This run uses the ASAP7 PDK with modified .lib files. The gates' delay, capacitance and power values were changed, so the results differ from those of the original ASAP7. The other PDK files (.lef, .gds, wire RC) are unchanged.

File: src/rtl/avr_cpu_muldiv_seq_if.sv
// Handshake and operand bundle between the AVR sequencer and the iterative multiplier.
interface avr_cpu_muldiv_seq_if #(parameter int WIDTH = 8);
  logic                 start;
  logic                 abort;
  logic [2:0]           opcode;
  logic [WIDTH-1:0]     d_in;
  logic [WIDTH-1:0]     r_in;
  logic [7:0]           status_in;
  logic                 busy;
  logic                 done;
  logic [2*WIDTH-1:0]   result;
  logic [7:0]           status_out;

  modport master (
    output start, abort, opcode, d_in, r_in, status_in,
    input  busy, done, result, status_out
  );

  modport slave (
    input  start, abort, opcode, d_in, r_in, status_in,
    output busy, done, result, status_out
  );
endinterface

File: src/rtl/avr_cpu_muldiv_seq.sv
// Iterative MUL/MULS/MULSU/FMUL/FMULS/FMULSU; done WIDTH/BITS_PER_CYCLE+2 cycles after accept.
// No stalls inside: start is ignored while busy, abort cancels without producing done.
module avr_cpu_muldiv_seq #(
  parameter int WIDTH          = 8,
  parameter int BITS_PER_CYCLE = 1
) (
  input logic                 clk,
  input logic                 rst_n,
  avr_cpu_muldiv_seq_if.slave bus
);
  localparam int W   = WIDTH;
  localparam int B   = BITS_PER_CYCLE;
  localparam int N   = W / B;
  localparam int CW  = $clog2(N + 1);
  localparam int PW  = W + B;
  localparam int PRW = 2 * W;
  localparam int AW  = 2 * W + B;

  typedef enum logic [1:0] {IDLE, LOAD, RUN, FIX} state_t;

  state_t           state, state_nxt;
  logic [2:0]       op_q;
  logic [7:0]       st_q, sta_q, sta_fix;
  logic [W-1:0]     d_q, r_q, mag_d, mag_r;
  logic             sd, sr, neg_q;
  logic [AW-1:0]    acc, acc_step;
  logic [PW-1:0]    partial, sum;
  logic [PRW-1:0]   prod, res_fix, res_q;
  logic [CW-1:0]    cnt;
  logic             accept, busy_c, done_c;

  // Datapath: magnitudes, one shift-add step, and the sign/fraction fix-up.
  always_comb begin
    sd       = ((op_q[1:0] == 2'b01) || (op_q[1:0] == 2'b10)) && d_q[W-1];
    sr       = (op_q[1:0] == 2'b01) && r_q[W-1];
    mag_d    = sd ? (~d_q + W'(1)) : d_q;
    mag_r    = sr ? (~r_q + W'(1)) : r_q;
    partial  = PW'(d_q) * PW'(acc[B-1:0]);
    sum      = acc[AW-1:W] + partial;
    acc_step = {sum, acc[W-1:0]} >> B;
    prod     = neg_q ? (~acc[PRW-1:0] + PRW'(1)) : acc[PRW-1:0];
    res_fix  = op_q[2] ? {prod[PRW-2:0], 1'b0} : prod;
    // Only C and Z are rewritten; the rest of SREG passes through untouched.
    sta_fix  = (st_q & 8'hFC) | {6'b0, (res_fix == '0), prod[PRW-1]};
  end

  always_comb begin
    state_nxt = state;
    busy_c    = (state != IDLE);
    done_c    = 1'b0;
    accept    = 1'b0;
    unique case (state)
      IDLE: begin
        if (bus.start && !bus.abort) begin
          state_nxt = LOAD;
          accept    = 1'b1;
        end
      end
      LOAD: state_nxt = bus.abort ? IDLE : RUN;
      RUN: begin
        if (bus.abort)
          state_nxt = IDLE;
        else if (cnt == CW'(1))
          state_nxt = FIX;
      end
      FIX: begin
        state_nxt = IDLE;
        done_c    = !bus.abort;
      end
      default: state_nxt = IDLE;
    endcase
  end

  always_ff @(posedge clk or negedge rst_n) begin
    if (!rst_n)
      state <= IDLE;
    else
      state <= state_nxt;
  end

  always_ff @(posedge clk or negedge rst_n) begin
    if (!rst_n) begin
      op_q  <= '0;
      st_q  <= '0;
      d_q   <= '0;
      r_q   <= '0;
      neg_q <= 1'b0;
      acc   <= '0;
      cnt   <= '0;
      res_q <= '0;
      sta_q <= '0;
    end else begin
      if (accept) begin
        op_q <= bus.opcode;
        st_q <= bus.status_in;
        d_q  <= bus.d_in;
        r_q  <= bus.r_in;
      end
      // d_q is reused to hold |d| for the rest of the operation.
      if (state == LOAD) begin
        d_q   <= mag_d;
        acc   <= AW'(mag_r);
        neg_q <= sd ^ sr;
        cnt   <= CW'(N);
      end
      if (state == RUN) begin
        acc <= acc_step;
        cnt <= cnt - CW'(1);
      end
      if (done_c) begin
        res_q <= res_fix;
        sta_q <= sta_fix;
      end
    end
  end

  assign bus.busy       = busy_c;
  assign bus.done       = done_c;
  assign bus.result     = done_c ? res_fix : res_q;
  assign bus.status_out = done_c ? sta_fix : sta_q;
endmodule
File: src/flat_wrapper.sv
// flat-port wrapper written by rule: the top's interface ports become plain ports
module avr_cpu_muldiv_seq_flat 
#(
  parameter int WIDTH          = 8,
  parameter int BITS_PER_CYCLE = 1
)
  (clk, rst_n, bus_start, bus_abort, bus_opcode, bus_d_in, bus_r_in, bus_status_in, bus_busy, bus_done, bus_result, bus_status_out);
  avr_cpu_muldiv_seq_if #(.WIDTH(WIDTH)) bus_i ();
  input logic clk;
  input logic rst_n;
  input wire logic [$bits(bus_i.start)-1:0] bus_start;
  input wire logic [$bits(bus_i.abort)-1:0] bus_abort;
  input wire logic [$bits(bus_i.opcode)-1:0] bus_opcode;
  input wire logic [$bits(bus_i.d_in)-1:0] bus_d_in;
  input wire logic [$bits(bus_i.r_in)-1:0] bus_r_in;
  input wire logic [$bits(bus_i.status_in)-1:0] bus_status_in;
  output wire logic [$bits(bus_i.busy)-1:0] bus_busy;
  output wire logic [$bits(bus_i.done)-1:0] bus_done;
  output wire logic [$bits(bus_i.result)-1:0] bus_result;
  output wire logic [$bits(bus_i.status_out)-1:0] bus_status_out;
  assign bus_i.start = bus_start;
  assign bus_i.abort = bus_abort;
  assign bus_i.opcode = bus_opcode;
  assign bus_i.d_in = bus_d_in;
  assign bus_i.r_in = bus_r_in;
  assign bus_i.status_in = bus_status_in;
  assign bus_busy = bus_i.busy;
  assign bus_done = bus_i.done;
  assign bus_result = bus_i.result;
  assign bus_status_out = bus_i.status_out;
  avr_cpu_muldiv_seq #(.WIDTH(WIDTH), .BITS_PER_CYCLE(BITS_PER_CYCLE)) u_core (.clk(clk), .rst_n(rst_n), .bus(bus_i));
endmodule
File: config.mk
export PLATFORM = asap7
export DESIGN_NAME = avr_cpu_muldiv_seq_flat
export DESIGN_NICKNAME = d
export VERILOG_FILES = /design/src/rtl/avr_cpu_muldiv_seq_if.sv /design/src/rtl/avr_cpu_muldiv_seq.sv /design/src/flat_wrapper.sv
export SDC_FILE = /design/constraint.sdc
export NUM_CORES = 1
export LEC_CHECK = 0
export BUFFER_PORTS_ARGS = -buffer_cell BUFx2_ASAP7_75t_R
export CAP_MARGIN = 5
export CORE_UTILIZATION = 40
export CORNER = TC
export DETAILED_ROUTE_END_ITERATION = 6
export PLACE_DENSITY = 0.6
export SKIP_LAST_GASP = 1
export SLEW_MARGIN = 40
export SYNTH_ARGS = -nofsm -noshare
export SYNTH_HDL_FRONTEND = slang
export SYNTH_SLANG_ARGS = --single-unit
export TC_NLDM_LIB_FILES = /design/modified/asap7sc7p5t_AO_RVT_TT_nldm_211120.lib /design/modified/asap7sc7p5t_INVBUF_RVT_TT_nldm_220122.lib /design/modified/asap7sc7p5t_OA_RVT_TT_nldm_211120.lib /design/modified/asap7sc7p5t_SIMPLE_RVT_TT_nldm_211120.lib /design/modified/asap7sc7p5t_SEQ_RVT_TT_nldm_220123.lib
File: constraint.sdc
# times in ps, capacitances in fF
create_clock -name clk -period 410 [get_ports clk]
set_input_delay 82 -clock clk [delete_from_list [all_inputs] [get_ports clk]]
set_output_delay 82 -clock clk [all_outputs]
set_load 10 [all_outputs]
File: asap7_excerpts/config.mk
# Some lines of asap7/config.mk
# The design's config.mk overrides what is set with ?=.
export DONT_USE_CELLS          = *x1p*_ASAP7* *xp*_ASAP7*
export DONT_USE_CELLS          += SDF* ICG*
export PLACE_DENSITY ?= 0.60
export MIN_ROUTING_LAYER       ?= M2
export MIN_CLK_ROUTING_LAYER   ?= M4
export MAX_ROUTING_LAYER       ?= M7
File: asap7_excerpts/tech.lef
# Some lines of asap7/lef/asap7_tech_1x_201209.lef
LAYER M2
  TYPE ROUTING ;
  DIRECTION HORIZONTAL ;
  WIDTH 0.018 ;
  PITCH 0.045 0.036 ;
END M2
LAYER M3
  TYPE ROUTING ;
  DIRECTION VERTICAL ;
  PITCH 0.036 ;
  WIDTH 0.018 ;
END M3
LAYER M4
  TYPE ROUTING ;
  DIRECTION HORIZONTAL ;
  PITCH 0.048 ;
  WIDTH 0.024 ;
END M4
LAYER M5
  TYPE ROUTING ;
  DIRECTION VERTICAL ;
  PITCH 0.048 ;
  WIDTH 0.024 ;
END M5
LAYER M6
  TYPE ROUTING ;
  DIRECTION HORIZONTAL ;
  PITCH 0.064 ;
  WIDTH 0.032 ;
END M6
LAYER M7
  TYPE ROUTING ;
  DIRECTION VERTICAL ;
  PITCH 0.064 ;
  WIDTH 0.032 ;
  TYPE ROUTING ;
  DIRECTION VERTICAL ;
END M7
# Some lines of asap7/lef/asap7sc7p5t_28_R_1x_220121a.lef
SITE asap7sc7p5t
  CLASS CORE ;
  SIZE 0.054 BY 0.270 ;
END asap7sc7p5t
File: asap7_excerpts/setRC.tcl
# Some lines of asap7/setRC.tcl
# kohm/um and fF/um, for estimates until the routed wires are extracted.
set_layer_rc -layer M2 -resistance 4.62311E-02 -capacitance 1.84542E-01
set_layer_rc -layer M3 -resistance 3.63251E-02 -capacitance 1.53955E-01
set_layer_rc -layer M4 -resistance 2.03083E-02 -capacitance 1.89434E-01
set_layer_rc -layer M5 -resistance 1.93005E-02 -capacitance 1.71593E-01
set_layer_rc -layer M6 -resistance 1.18619E-02 -capacitance 1.76146E-01
set_layer_rc -layer M7 -resistance 1.25311E-02 -capacitance 1.47030E-01
set_wire_rc -signal -resistance 3.23151E-02 -capacitance 1.73323E-01
set_wire_rc -clock -resistance 5.13971E-02 -capacitance 1.44549E-01
File: asap7_excerpts/modified/cells.lib
/* modified .lib (not the original values) */
/* An excerpt, not the whole library; the values are the modified ones that the flow read. Cells:
   for some kinds of gate, the type with the most total area after synthesis. It also covers part of
   the worst setup path after synthesis. Some of that path's arcs have their delay table, with only
   the index points near the path's slews and loads. Of an arc's conditions, only those that set its
   delay on the path are kept. Further tables are examples, with their first few index points only.
   Units and nominal conditions, the same in each file, are given once. Other cells, attributes and
   tables are omitted. */
/* /design/modified/asap7sc7p5t_AO_RVT_TT_nldm_211120.lib (modified) */
library (asap7sc7p5t_AO_RVT_TT_nldm_211120) {
  delay_model : table_lookup;
  capacitive_load_unit (1,ff);
  leakage_power_unit : "1pW";
  time_unit : "1ps";
  voltage_unit : "1V";
  nom_voltage : 0.7;
  lu_table_template (delay_template_7x7_x1) {
    variable_1 : input_net_transition;
    variable_2 : total_output_net_capacitance;
  }
  power_lut_template (power_template_7x7_x1) {
    variable_1 : input_transition_time;
    variable_2 : total_output_net_capacitance;
  }
  cell (AO21x1_ASAP7_75t_R) {
    area : 0.08748;
    leakage_power () {
      value : 71.5865;
    }
    pin (Y) {
      direction : output;
      function : "(A1 * A2) + (B)";
      internal_power () {
        related_pin : "B";
        when : "(!A1 * !A2)";
        rise_power (power_template_7x7_x1) {
          index_1 ("5, 10");
          index_2 ("0.72, 1.44, 2.88");
          values ( \
            "0.162726, 0.169253, 0.174596", \
            "0.156028, 0.162187, 0.167727" \
          );
        }
      }
    }
    pin (A1) {
      direction : input;
      capacitance : 0.411459;
    }
    pin (A2) {
      direction : input;
      capacitance : 0.421815;
    }
    pin (B) {
      direction : input;
      capacitance : 0.422345;
    }
  }
  cell (AO32x1_ASAP7_75t_R) {
    area : 0.11664;
    pin (Y) {
      direction : output;
      function : "(A1 * A2 * A3) + (B1 * B2)";
      timing () {
        related_pin : "A3";
        timing_sense : positive_unate;
        timing_type : combinational;
        when : "(A1 * A2 * B1 * !B2)";
        cell_rise (delay_template_7x7_x1) {
          index_1 ("10, 20");
          index_2 ("0.72, 1.44, 2.88");
          values ( \
            "18.988, 21.9606, 27.0889", \
            "20.3807, 23.3475, 28.4812" \
          );
        }
      }
    }
    pin (A1) {
      direction : input;
      capacitance : 0.371775;
    }
    pin (A2) {
      direction : input;
      capacitance : 0.308485;
    }
    pin (A3) {
      direction : input;
      capacitance : 0.344342;
    }
    pin (B1) {
      direction : input;
      capacitance : 0.327858;
    }
    pin (B2) {
      direction : input;
      capacitance : 0.296838;
    }
  }
}
/* /design/modified/asap7sc7p5t_INVBUF_RVT_TT_nldm_220122.lib (modified) */
library (asap7sc7p5t_INVBUF_RVT_TT_nldm_211120) {
  lu_table_template (delay_template_7x7_x1) {
    variable_1 : input_net_transition;
    variable_2 : total_output_net_capacitance;
  }
  power_lut_template (power_template_7x7_x1) {
    variable_1 : input_transition_time;
    variable_2 : total_output_net_capacitance;
  }
  cell (BUFx2_ASAP7_75t_R) {
    area : 0.0729;
    leakage_power () {
      value : 137.79;
    }
    pin (Y) {
      direction : output;
      function : "A";
      internal_power () {
        related_pin : "A";
        rise_power (power_template_7x7_x1) {
          index_1 ("5, 10, 20");
          index_2 ("1.44, 2.88");
          values ( \
            "0.278069, 0.291366", \
            "0.272237, 0.28443", \
            "0.260098, 0.267882" \
          );
        }
      }
    }
    pin (A) {
      direction : input;
      capacitance : 0.384681;
    }
  }
  cell (BUFx6f_ASAP7_75t_R) {
    area : 0.1458;
    pin (Y) {
      direction : output;
      function : "A";
      timing () {
        related_pin : "A";
        timing_sense : positive_unate;
        timing_type : combinational;
        cell_rise (delay_template_7x7_x1) {
          index_1 ("10, 20");
          index_2 ("2.88, 5.76, 11.52");
          values ( \
            "12.9717, 14.8808, 18.245", \
            "15.5831, 17.4844, 20.8347" \
          );
        }
      }
    }
    pin (A) {
      direction : input;
      capacitance : 0.866066;
    }
  }
  cell (INVx1_ASAP7_75t_R) {
    area : 0.04374;
    leakage_power () {
      value : 31.2069;
    }
    pin (Y) {
      direction : output;
      function : "!A";
      timing () {
        related_pin : "A";
        timing_sense : negative_unate;
        timing_type : combinational;
        cell_rise (delay_template_7x7_x1) {
          index_1 ("5, 10, 20");
          index_2 ("0.72, 1.44, 2.88");
          values ( \
            "9.32465, 13.2857, 21.0269", \
            "11.7441, 15.6815, 23.3724", \
            "15.6508, 20.6126, 28.5722" \
          );
        }
      }
    }
    pin (A) {
      direction : input;
      capacitance : 0.675722;
    }
  }
}
/* /design/modified/asap7sc7p5t_OA_RVT_TT_nldm_211120.lib (modified) */
library (asap7sc7p5t_OA_RVT_TT_nldm_211120) {
  lu_table_template (delay_template_7x7_x1) {
    variable_1 : input_net_transition;
    variable_2 : total_output_net_capacitance;
  }
  cell (OA21x2_ASAP7_75t_R) {
    area : 0.10206;
    leakage_power () {
      value : 177.822;
    }
    pin (Y) {
      direction : output;
      function : "(A1 * B) + (A2 * B)";
      timing () {
        related_pin : "A1";
        timing_sense : positive_unate;
        timing_type : combinational;
        cell_rise (delay_template_7x7_x1) {
          index_1 ("5, 10, 20");
          index_2 ("1.44, 2.88, 5.76");
          values ( \
            "17.2486, 20.2644, 25.4988", \
            "18.4923, 21.5061, 26.734", \
            "21.1993, 24.1673, 29.4044" \
          );
        }
      }
    }
    pin (A1) {
      direction : input;
      capacitance : 0.576871;
    }
    pin (A2) {
      direction : input;
      capacitance : 0.608287;
    }
    pin (B) {
      direction : input;
      capacitance : 0.59556;
    }
  }
}
/* /design/modified/asap7sc7p5t_SIMPLE_RVT_TT_nldm_211120.lib (modified) */
library (asap7sc7p5t_SIMPLE_RVT_TT_nldm_211120) {
  lu_table_template (delay_template_7x7_x1) {
    variable_1 : input_net_transition;
    variable_2 : total_output_net_capacitance;
  }
  cell (AND2x2_ASAP7_75t_R) {
    area : 0.08748;
    leakage_power () {
      value : 161.769;
    }
    pin (Y) {
      direction : output;
      function : "(A * B)";
    }
    pin (A) {
      direction : input;
      capacitance : 0.401161;
    }
    pin (B) {
      direction : input;
      capacitance : 0.436847;
    }
  }
  cell (AND5x2_ASAP7_75t_R) {
    area : 0.2916;
    pin (Y) {
      direction : output;
      function : "(A * B * C * D * E)";
      timing () {
        related_pin : "A";
        timing_sense : positive_unate;
        timing_type : combinational;
        cell_rise (delay_template_7x7_x1) {
          index_1 ("10, 20");
          index_2 ("5.76, 11.52");
          values ( \
            "44.405, 58.3156", \
            "47.0975, 61.0059" \
          );
        }
      }
    }
    pin (A) {
      direction : input;
      capacitance : 0.827854;
    }
    pin (B) {
      direction : input;
      capacitance : 0.787646;
    }
    pin (C) {
      direction : input;
      capacitance : 0.811589;
    }
    pin (D) {
      direction : input;
      capacitance : 0.786523;
    }
    pin (E) {
      direction : input;
      capacitance : 0.775995;
    }
  }
  cell (MAJx2_ASAP7_75t_R) {
    area : 0.13122;
    leakage_power () {
      value : 117.985;
    }
    pin (Y) {
      direction : output;
      function : "(A * B) + (A * C) + (B * C)";
      timing () {
        related_pin : "A";
        timing_sense : positive_unate;
        timing_type : combinational;
        cell_rise (delay_template_7x7_x1) {
          index_1 ("5, 10, 20");
          index_2 ("1.44, 2.88, 5.76");
          values ( \
            "22.4607, 26.4463, 33.2135", \
            "23.9896, 27.9673, 34.7342", \
            "27.3423, 31.3044, 38.0704" \
          );
        }
      }
    }
    pin (A) {
      direction : input;
      capacitance : 0.430285;
    }
    pin (B) {
      direction : input;
      capacitance : 0.811951;
    }
    pin (C) {
      direction : input;
      capacitance : 0.690487;
    }
  }
  cell (NAND2x1_ASAP7_75t_R) {
    area : 0.08748;
    leakage_power () {
      value : 52.0042;
    }
    pin (Y) {
      direction : output;
      function : "(!A) + (!B)";
      timing () {
        related_pin : "A";
        timing_sense : negative_unate;
        timing_type : combinational;
        cell_rise (delay_template_7x7_x1) {
          index_1 ("5, 10, 20");
          index_2 ("0.72, 1.44, 2.88");
          values ( \
            "8.40545, 10.8065, 15.4895", \
            "9.79493, 12.2747, 16.9421", \
            "12.7581, 15.1911, 19.9164" \
          );
        }
      }
    }
    pin (A) {
      direction : input;
      capacitance : 0.81195;
    }
    pin (B) {
      direction : input;
      capacitance : 0.812071;
    }
  }
  cell (NOR2x1_ASAP7_75t_R) {
    area : 0.08748;
    leakage_power () {
      value : 67.2915;
    }
    pin (Y) {
      direction : output;
      function : "(!A * !B)";
      timing () {
        related_pin : "B";
        timing_sense : negative_unate;
        timing_type : combinational;
        cell_fall (delay_template_7x7_x1) {
          index_1 ("20, 40, 80");
          index_2 ("0.72, 1.44, 2.88");
          values ( \
            "14.2522, 18.0976, 24.2377", \
            "18.6395, 23.8808, 31.9692", \
            "24.6298, 31.6718, 42.8274" \
          );
        }
      }
    }
    pin (A) {
      direction : input;
      capacitance : 0.781061;
    }
    pin (B) {
      direction : input;
      capacitance : 0.7934;
    }
  }
  cell (OR3x1_ASAP7_75t_R) {
    area : 0.08748;
    leakage_power () {
      value : 104.714;
    }
    pin (Y) {
      direction : output;
      function : "(A) + (B) + (C)";
      timing () {
        related_pin : "A";
        timing_sense : positive_unate;
        timing_type : combinational;
        cell_rise (delay_template_7x7_x1) {
          index_1 ("5, 10");
          index_2 ("0.72, 1.44");
          values ( \
            "13.7038, 16.8559", \
            "15.4298, 18.5759" \
          );
        }
      }
    }
    pin (A) {
      direction : input;
      capacitance : 0.455462;
    }
    pin (B) {
      direction : input;
      capacitance : 0.425858;
    }
    pin (C) {
      direction : input;
      capacitance : 0.426078;
    }
  }
  cell (TIEHIx1_ASAP7_75t_R) {
    area : 0.04374;
    leakage_power () {
      value : 0.675161;
    }
    pin (H) {
      direction : output;
      function : "1";
    }
  }
  cell (XNOR2x2_ASAP7_75t_R) {
    area : 0.16038;
    leakage_power () {
      value : 196.326;
    }
    pin (Y) {
      direction : output;
      function : "(A * B) + (!A * !B)";
    }
    pin (A) {
      direction : input;
      capacitance : 0.768397;
    }
    pin (B) {
      direction : input;
      capacitance : 0.742875;
    }
  }
  cell (XOR2x2_ASAP7_75t_R) {
    area : 0.16038;
    pin (Y) {
      direction : output;
      function : "(A * !B) + (!A * B)";
      timing () {
        related_pin : "B";
        timing_sense : negative_unate;
        timing_type : combinational;
        when : "A";
        cell_rise (delay_template_7x7_x1) {
          index_1 ("10, 20, 40");
          index_2 ("1.44, 2.88");
          values ( \
            "30.1619, 33.4976", \
            "33.2107, 36.546", \
            "38.3818, 41.775" \
          );
        }
      }
    }
    pin (A) {
      direction : input;
      capacitance : 0.727461;
    }
    pin (B) {
      direction : input;
      capacitance : 0.767904;
    }
  }
}
/* /design/modified/asap7sc7p5t_SEQ_RVT_TT_nldm_220123.lib (modified) */
library (asap7sc7p5t_SEQ_RVT_TT_nldm_220123) {
  lu_table_template (delay_template_7x7) {
    variable_1 : input_net_transition;
    variable_2 : total_output_net_capacitance;
  }
  power_lut_template (passive_power_template_7x1) {
    variable_1 : input_transition_time;
  }
  cell (DFFASRHQNx1_ASAP7_75t_R) {
    area : 0.37908;
    leakage_power () {
      value : 184.675;
    }
    pin (QN) {
      direction : output;
      function : "IQN";
      timing () {
        related_pin : "CLK";
        timing_sense : non_unate;
        timing_type : rising_edge;
        cell_rise (delay_template_7x7) {
          index_1 ("5, 10");
          index_2 ("0.72, 1.44");
          values ( \
            "46.1574, 50.8253", \
            "47.7096, 52.376" \
          );
        }
      }
    }
    pin (CLK) {
      direction : input;
      capacitance : 0.356432;
      internal_power () {
        when : "(!D * !RESETN * !SETN * !QN)";
        rise_power (passive_power_template_7x1) {
          index_1 ("5, 10, 20");
          values ( \
            "0.453924, 0.448984, 0.440688" \
          );
        }
      }
    }
    pin (D) {
      direction : input;
      capacitance : 0.432493;
    }
    pin (RESETN) {
      direction : input;
      capacitance : 0.569638;
    }
    pin (SETN) {
      direction : input;
      capacitance : 0.831176;
    }
    ff (IQN,IQNN) {
      clear : "!SETN";
      clocked_on : "CLK";
      next_state : "!D";
      preset : "!RESETN";
    }
  }
}
Results with the modified .lib:
==> Use of the excerpt's cells after synthesis <==
{ "synth_cells_by_type": {"columns": ["cell", "count", "total_area_um2"], "rows": [
  ["DFFASRHQNx1", 72, 27.294],
  ["BUFx2", 77, 5.613],
  ["AO21x1", 64, 5.599],
  ["XNOR2x2", 17, 2.726],
  ["OA21x2", 26, 2.654],
  ["AND2x2", 29, 2.537],
  ["OR3x1", 27, 2.362],
  ["NOR2x1", 25, 2.187],
  ["NAND2x1", 20, 1.750],
  ["XOR2x2", 7, 1.123],
  ["INVx1", 25, 1.094],
  ["AND5x2", 3, 0.875],
  ["AO32x1", 6, 0.700],
  ["BUFx6f", 4, 0.583],
  ["MAJx2", 3, 0.394],
  ["TIEHIx1", 1, 0.044],
  ["types not in the excerpt (21)", 145, 16.694],
  ["total", 551, 74.227]
]} }

==> Slew, load and delay along the worst setup path after synthesis <==
No wires, ideal clock.
{ "synth_launch": {"path_type": "register -> output", "launch_clk_at_ps": 0.0} }
{ "synth_path_arcs": {"columns": ["cell", "arc", "edge_in_out", "in_slew_ps", "load_cap_fF", "cell_delay_ps"], "rows": [
  ["DFFASRHQNx1", "CLK -> QN", "rise -> rise", 0.0, 0.87, 45.5],
  ["BUFx6f", "A -> Y", "rise -> rise", 18.5, 5.47, 16.9],
  ["AND5x2", "D -> Y", "rise -> rise", 9.9, 5.16, 52.1],
  ["AND4x1", "C -> Y", "rise -> rise", 34.6, 2.02, 43.9],
  ["NOR2x1", "B -> Y", "rise -> fall", 27.6, 0.76, 16.2],
  ["XOR2x2", "B -> Y", "fall -> rise", 17.5, 1.75, 33.2],
  ["AND5x2", "C -> Y", "rise -> rise", 12.3, 0.82, 40.6],
  ["AND5x2", "A -> Y", "rise -> rise", 15.1, 0.34, 32.7],
  ["AO32x1", "A3 -> Y", "rise -> rise", 12.9, 0.87, 20.0],
  ["BUFx6f", "A -> Y", "rise -> rise", 11.9, 10.43, 18.1]
]} }
{ "synth_path_end": {"t_arrival_ps": 319.2, "t_required_ps": 328.0, "path_slack_ps": 8.8} }

Results with the modified .lib:
==> flow_summary.yaml <==
setup_path:
  worstReg2RegEnd: "u_core.acc[15]"
  worst_path_largest_cell_delay_ps: 54
  crit_path_start_kind: "register"
  timing.critical_path.required_ps: 328
  crit_cells: 9
  largest_delay_share_family_worst_path: "simple AND/OR/NAND/NOR gates"
  critical_path_class: "reg2out"
  rr_worst_depth: 11
  crit-reg2reg-launch: "u_core.acc[0]"
  critical-path-slowest-cell: "DFFASRHQNx1_ASAP7_75t_R"
  critical_path.endpoint: "bus_status_out[1]"
  cp-startpoint: "u_core.acc[3]"
  maximum_fanout_count_along_the_critical_path: 3
  crit_buf_inv: 2
  worst_setup_path_end_kind: "primary output"
  crit_path_frequent_cell: "AND5x2_ASAP7_75t_R"
  r2r_slack_ps: 63
  critPathArrivalTime_ps: 347
  crit_path_cell_chain: "AND5x2 -> AND4x1 -> BUFx3 -> AOI21x1 -> XOR2x2 -> OR2x2 -> AND5x2 -> AO32x1 -> BUFx6f"
routing:
  detailroute.via_count: 5106
  route.antenna.remaining_nets: 0
  drt_first_iter_violations: 79
  wl_mm: 1.43
  detail_route.drc_violations: 0
  vias_per_cell: 6.84
  drt_first_pass_iters: 4
  wire_per_inst_microns: 1.91
power:
  powerDensity_nw_per_um2: 18800
  peakVddDrop_mv: 4.82
  cellLeakagePower_uw: 0.0531
  post_layout_power_uw: 1590
clock_network:
  clock_tree.buffer_depth: 2
  cts-buffers-inserted: 9
  tritoncts: "built"
  clk_latency_ps: 47
  clk_transition_reported_paths_ps: 18
  tritoncts_num_sinks: 72
  cts.root.buffer_cell: "BUFx4_ASAP7_75t_R"
  cts-htree-levels: 3
  ctsHoldBuffers: 0
logic_synthesis:
  avg_cell_area_syn_sq_um: 0.135
  ys_seq_elements: 72
  asyncSetResetFlopFracSynth_pct: 100
  post_synth_fa_ha_maj_area_fraction_pct: 0.805
  synth_simple_gate_area_share_pct: 19.8
  synth_ff_type: "DFFASRHQNx1_ASAP7_75t_R"
  ys_seq_area_share_pct: 36.8
  synthesis.yosys.warnings: 1
  netlist_area_sq_um: 74.2
  post_synthesis_compound_gate_area_fraction_pct: 26.8
  netlist_instances: 551
  synth_xor_xnor_area_share_pct: 5.42
  synth_comb_area_leader: "compound AO/OA/AOI/OAI gates"
  synthDistinctLibCells: 37
floorplanning:
  die_height_microns: 15.6
  fp.dieArea_sq_um: 244
  rows: 50
  boundaryPins: 57
  placeableCoreArea_sq_um: 183
  initial_utilization_pct: 40.6
  die_x_microns: 15.6
final_layout:
  filler_cell_count: 952
  layout_common_cells: "72 x DFFASRHQNx1_ASAP7_75t_R, 72 x TIEHIx1_ASAP7_75t_R, 64 x AO21x1_ASAP7_75t_R, 46 x BUFx2_ASAP7_75t_R, 33 x BUFx3_ASAP7_75t_R"
  fin_area_sq_um: 84.8
  multi_input_comb_area_sq_um: 39.2
  final_nets: 674
  antenna_cells_inserted: 0
  drive_above_1_share_pct: 37.2
  register_area_sq_um: 27.3
  synthToLayoutAreaGrowth_pct: 14.2
timing:
  fin_crit_period_ps: 429
  slew_headroom_pct: 73.5
  clock.fmax_mhz: 2330
  timing.clock.skew_ps: 2.95
  grt_setup_unrepaired: "yes"
  fin_ws_ps: -18.9
  timing_hold_violations_final: 0
  slew_viol_final: 0
  worst_slew_pin_slew_ps: 84.9
  fin_crit_sh_pct: 105
  timing.final.setup_violations: 2
flow_run:
  max_cap_violations: 0
grt:
  grt_pass1_wl_mm: 2.34
  grt_overflow_total: 0
  grt_start_max_net_pins: 34
  number_of_global_route_vias_before_repair: 4899
  grt_usage_pct: 7.32
placed_design:
  gp_congestion: 0.552
  placedInstanceArea_sq_um: 81.0
  post-place-ws_ps: 5.64
  detailed_place_hpwl_mm: 1.07
  port_buf_inserts: 54
min_path:
  timing.hold.worst.class: "in2async"
outcome:
  failed_checks: "negative setup slack"
  run_status: "finished, violations left"
[cells in the mapped netlist (6+ instances only)]
| master | count | area [sq um] |
|---|---|---|
| AND2x2_ASAP7_75t_R | 29 | 2.54 |
| AND3x1_ASAP7_75t_R | 19 | 1.66 |
| AND4x1_ASAP7_75t_R | 7 | 0.714 |
| AO21x1_ASAP7_75t_R | 64 | 5.60 |
| AO32x1_ASAP7_75t_R | 6 | 0.700 |
| AOI21x1_ASAP7_75t_R | 24 | 2.80 |
| BUFx2_ASAP7_75t_R | 77 | 5.61 |
| DFFASRHQNx1_ASAP7_75t_R | 72 | 27.3 |
| INVx1_ASAP7_75t_R | 25 | 1.09 |
| NAND2x1_ASAP7_75t_R | 20 | 1.75 |
| NOR2x1_ASAP7_75t_R | 25 | 2.19 |
| OA211x2_ASAP7_75t_R | 22 | 2.57 |
| OA21x2_ASAP7_75t_R | 26 | 2.65 |
| OAI21x1_ASAP7_75t_R | 15 | 1.75 |
| OR2x2_ASAP7_75t_R | 16 | 1.40 |
| OR3x1_ASAP7_75t_R | 27 | 2.36 |
| OR4x1_ASAP7_75t_R | 6 | 0.612 |
| XNOR2x2_ASAP7_75t_R | 17 | 2.73 |
| XOR2x2_ASAP7_75t_R | 7 | 1.12 |
[flip-flops by register name (all words and copies together) (netlist names)]
register and flops:
u_core.sta_q 8, u_core.st_q 6, u_core.res_q 16, u_core.acc 16
u_core.cnt 4, u_core.op_q 3, u_core.d_q 8, u_core.neg_q 1
u_core.r_q 8, u_core.state 2
[worst register-to-register path, stage by stage (launching register included)]
cell,delay (ps)
DFFASRHQNx1_ASAP7_75t_R,62
BUFx6f_ASAP7_75t_R,23
OR3x1_ASAP7_75t_R,35
INVx1_ASAP7_75t_R,18
FAx1_ASAP7_75t_R,29
OR2x2_ASAP7_75t_R,33
MAJx2_ASAP7_75t_R,28
OA21x2_ASAP7_75t_R,22
OA22x2_ASAP7_75t_R,21
OA21x2_ASAP7_75t_R,21
MAJx2_ASAP7_75t_R,28
AOI221x1_ASAP7_75t_R,11
[power by group]
group	switching, uW	internal [uW]	leakage [uW]	total (uW)
Sequential	53.7	487	0.00816	541
Clock	65.3	177	0.00328	242
Combinational	347	461	0.0417	808
Total	466	1130	0.0531	1590
[stage by stage]
step                      instances  setup TNS (ps)  hold WS [ps]  utilization [%]
after global routing            747           -79.0          37.5             46.3
after detailed placement        723               0          46.0             44.3
after floorplan                 622               0          54.7                -
final                           747           -29.9          38.0             46.3
after global placement          721               0          45.4             44.0
after CTS                       743           -61.0          40.6             45.9
[final cells by class]
type,count,share of cell area [%]
multi-input cells,367,46.3
flip-flops and latches,72,32.2
repair buffers,94,10.2
tie cells,72,3.72
well taps,100,3.44
clock buffers,13,2.60
inverters,26,1.36
clock inverters,3,0.241
[cell families after synthesis]
logic type	Yosys count
adder cells (fa/ha/maj)	4
AND/OR/NAND/NOR	156
buffers and inverters	111
other	1
flip-flops	72
AO/OA/AOI/OAI	182
XOR/XNOR	25
[how the worst min path moves through the flow]
stage / startpoint / endpoint / slack (ps) / depth (start not counted)
global placement: u_core.res_q[13] / u_core.res_q[13] / 45 / 1
CTS: rst_n / u_core.d_q[6] / 41 / 1
global route: rst_n / u_core.d_q[6] / 38 / 1
finish: rst_n / u_core.d_q[6] / 38 / 1
detailed placement: u_core.res_q[10] / u_core.res_q[10] / 46 / 1
floorplan: u_core.d_q[5] / u_core.d_q[5] / 55 / 1
[metal layers]
| metal | share of wire (%) | global-route usage [%] | vias up | routed length [microns] |
|---|---|---|---|---|
| M7 | 0 | 0 | - | 0 |
| M6 | 0 | 0 | 0 | 0 |
| M5 | 2.9 | 1.72 | 0 | 41 |
| M4 | 6.2 | 2.38 | 41 | 88 |
| M3 | 49 | 14.6 | 215 | 705 |
| M2 | 41 | 17.0 | 2865 | 591 |
| M1 | - | - | 1985 | - |
[timing repair]
action | CTS | global route
setup endpoints to repair | 4 | 9
gates cloned | 0 | 1
setup buffers | 4 | 4
endpoints found under the hold margin | 0 | 0
resized for setup | 9 | 18
pin swaps | 6 | 5
(Power assumes the default switching activity.)
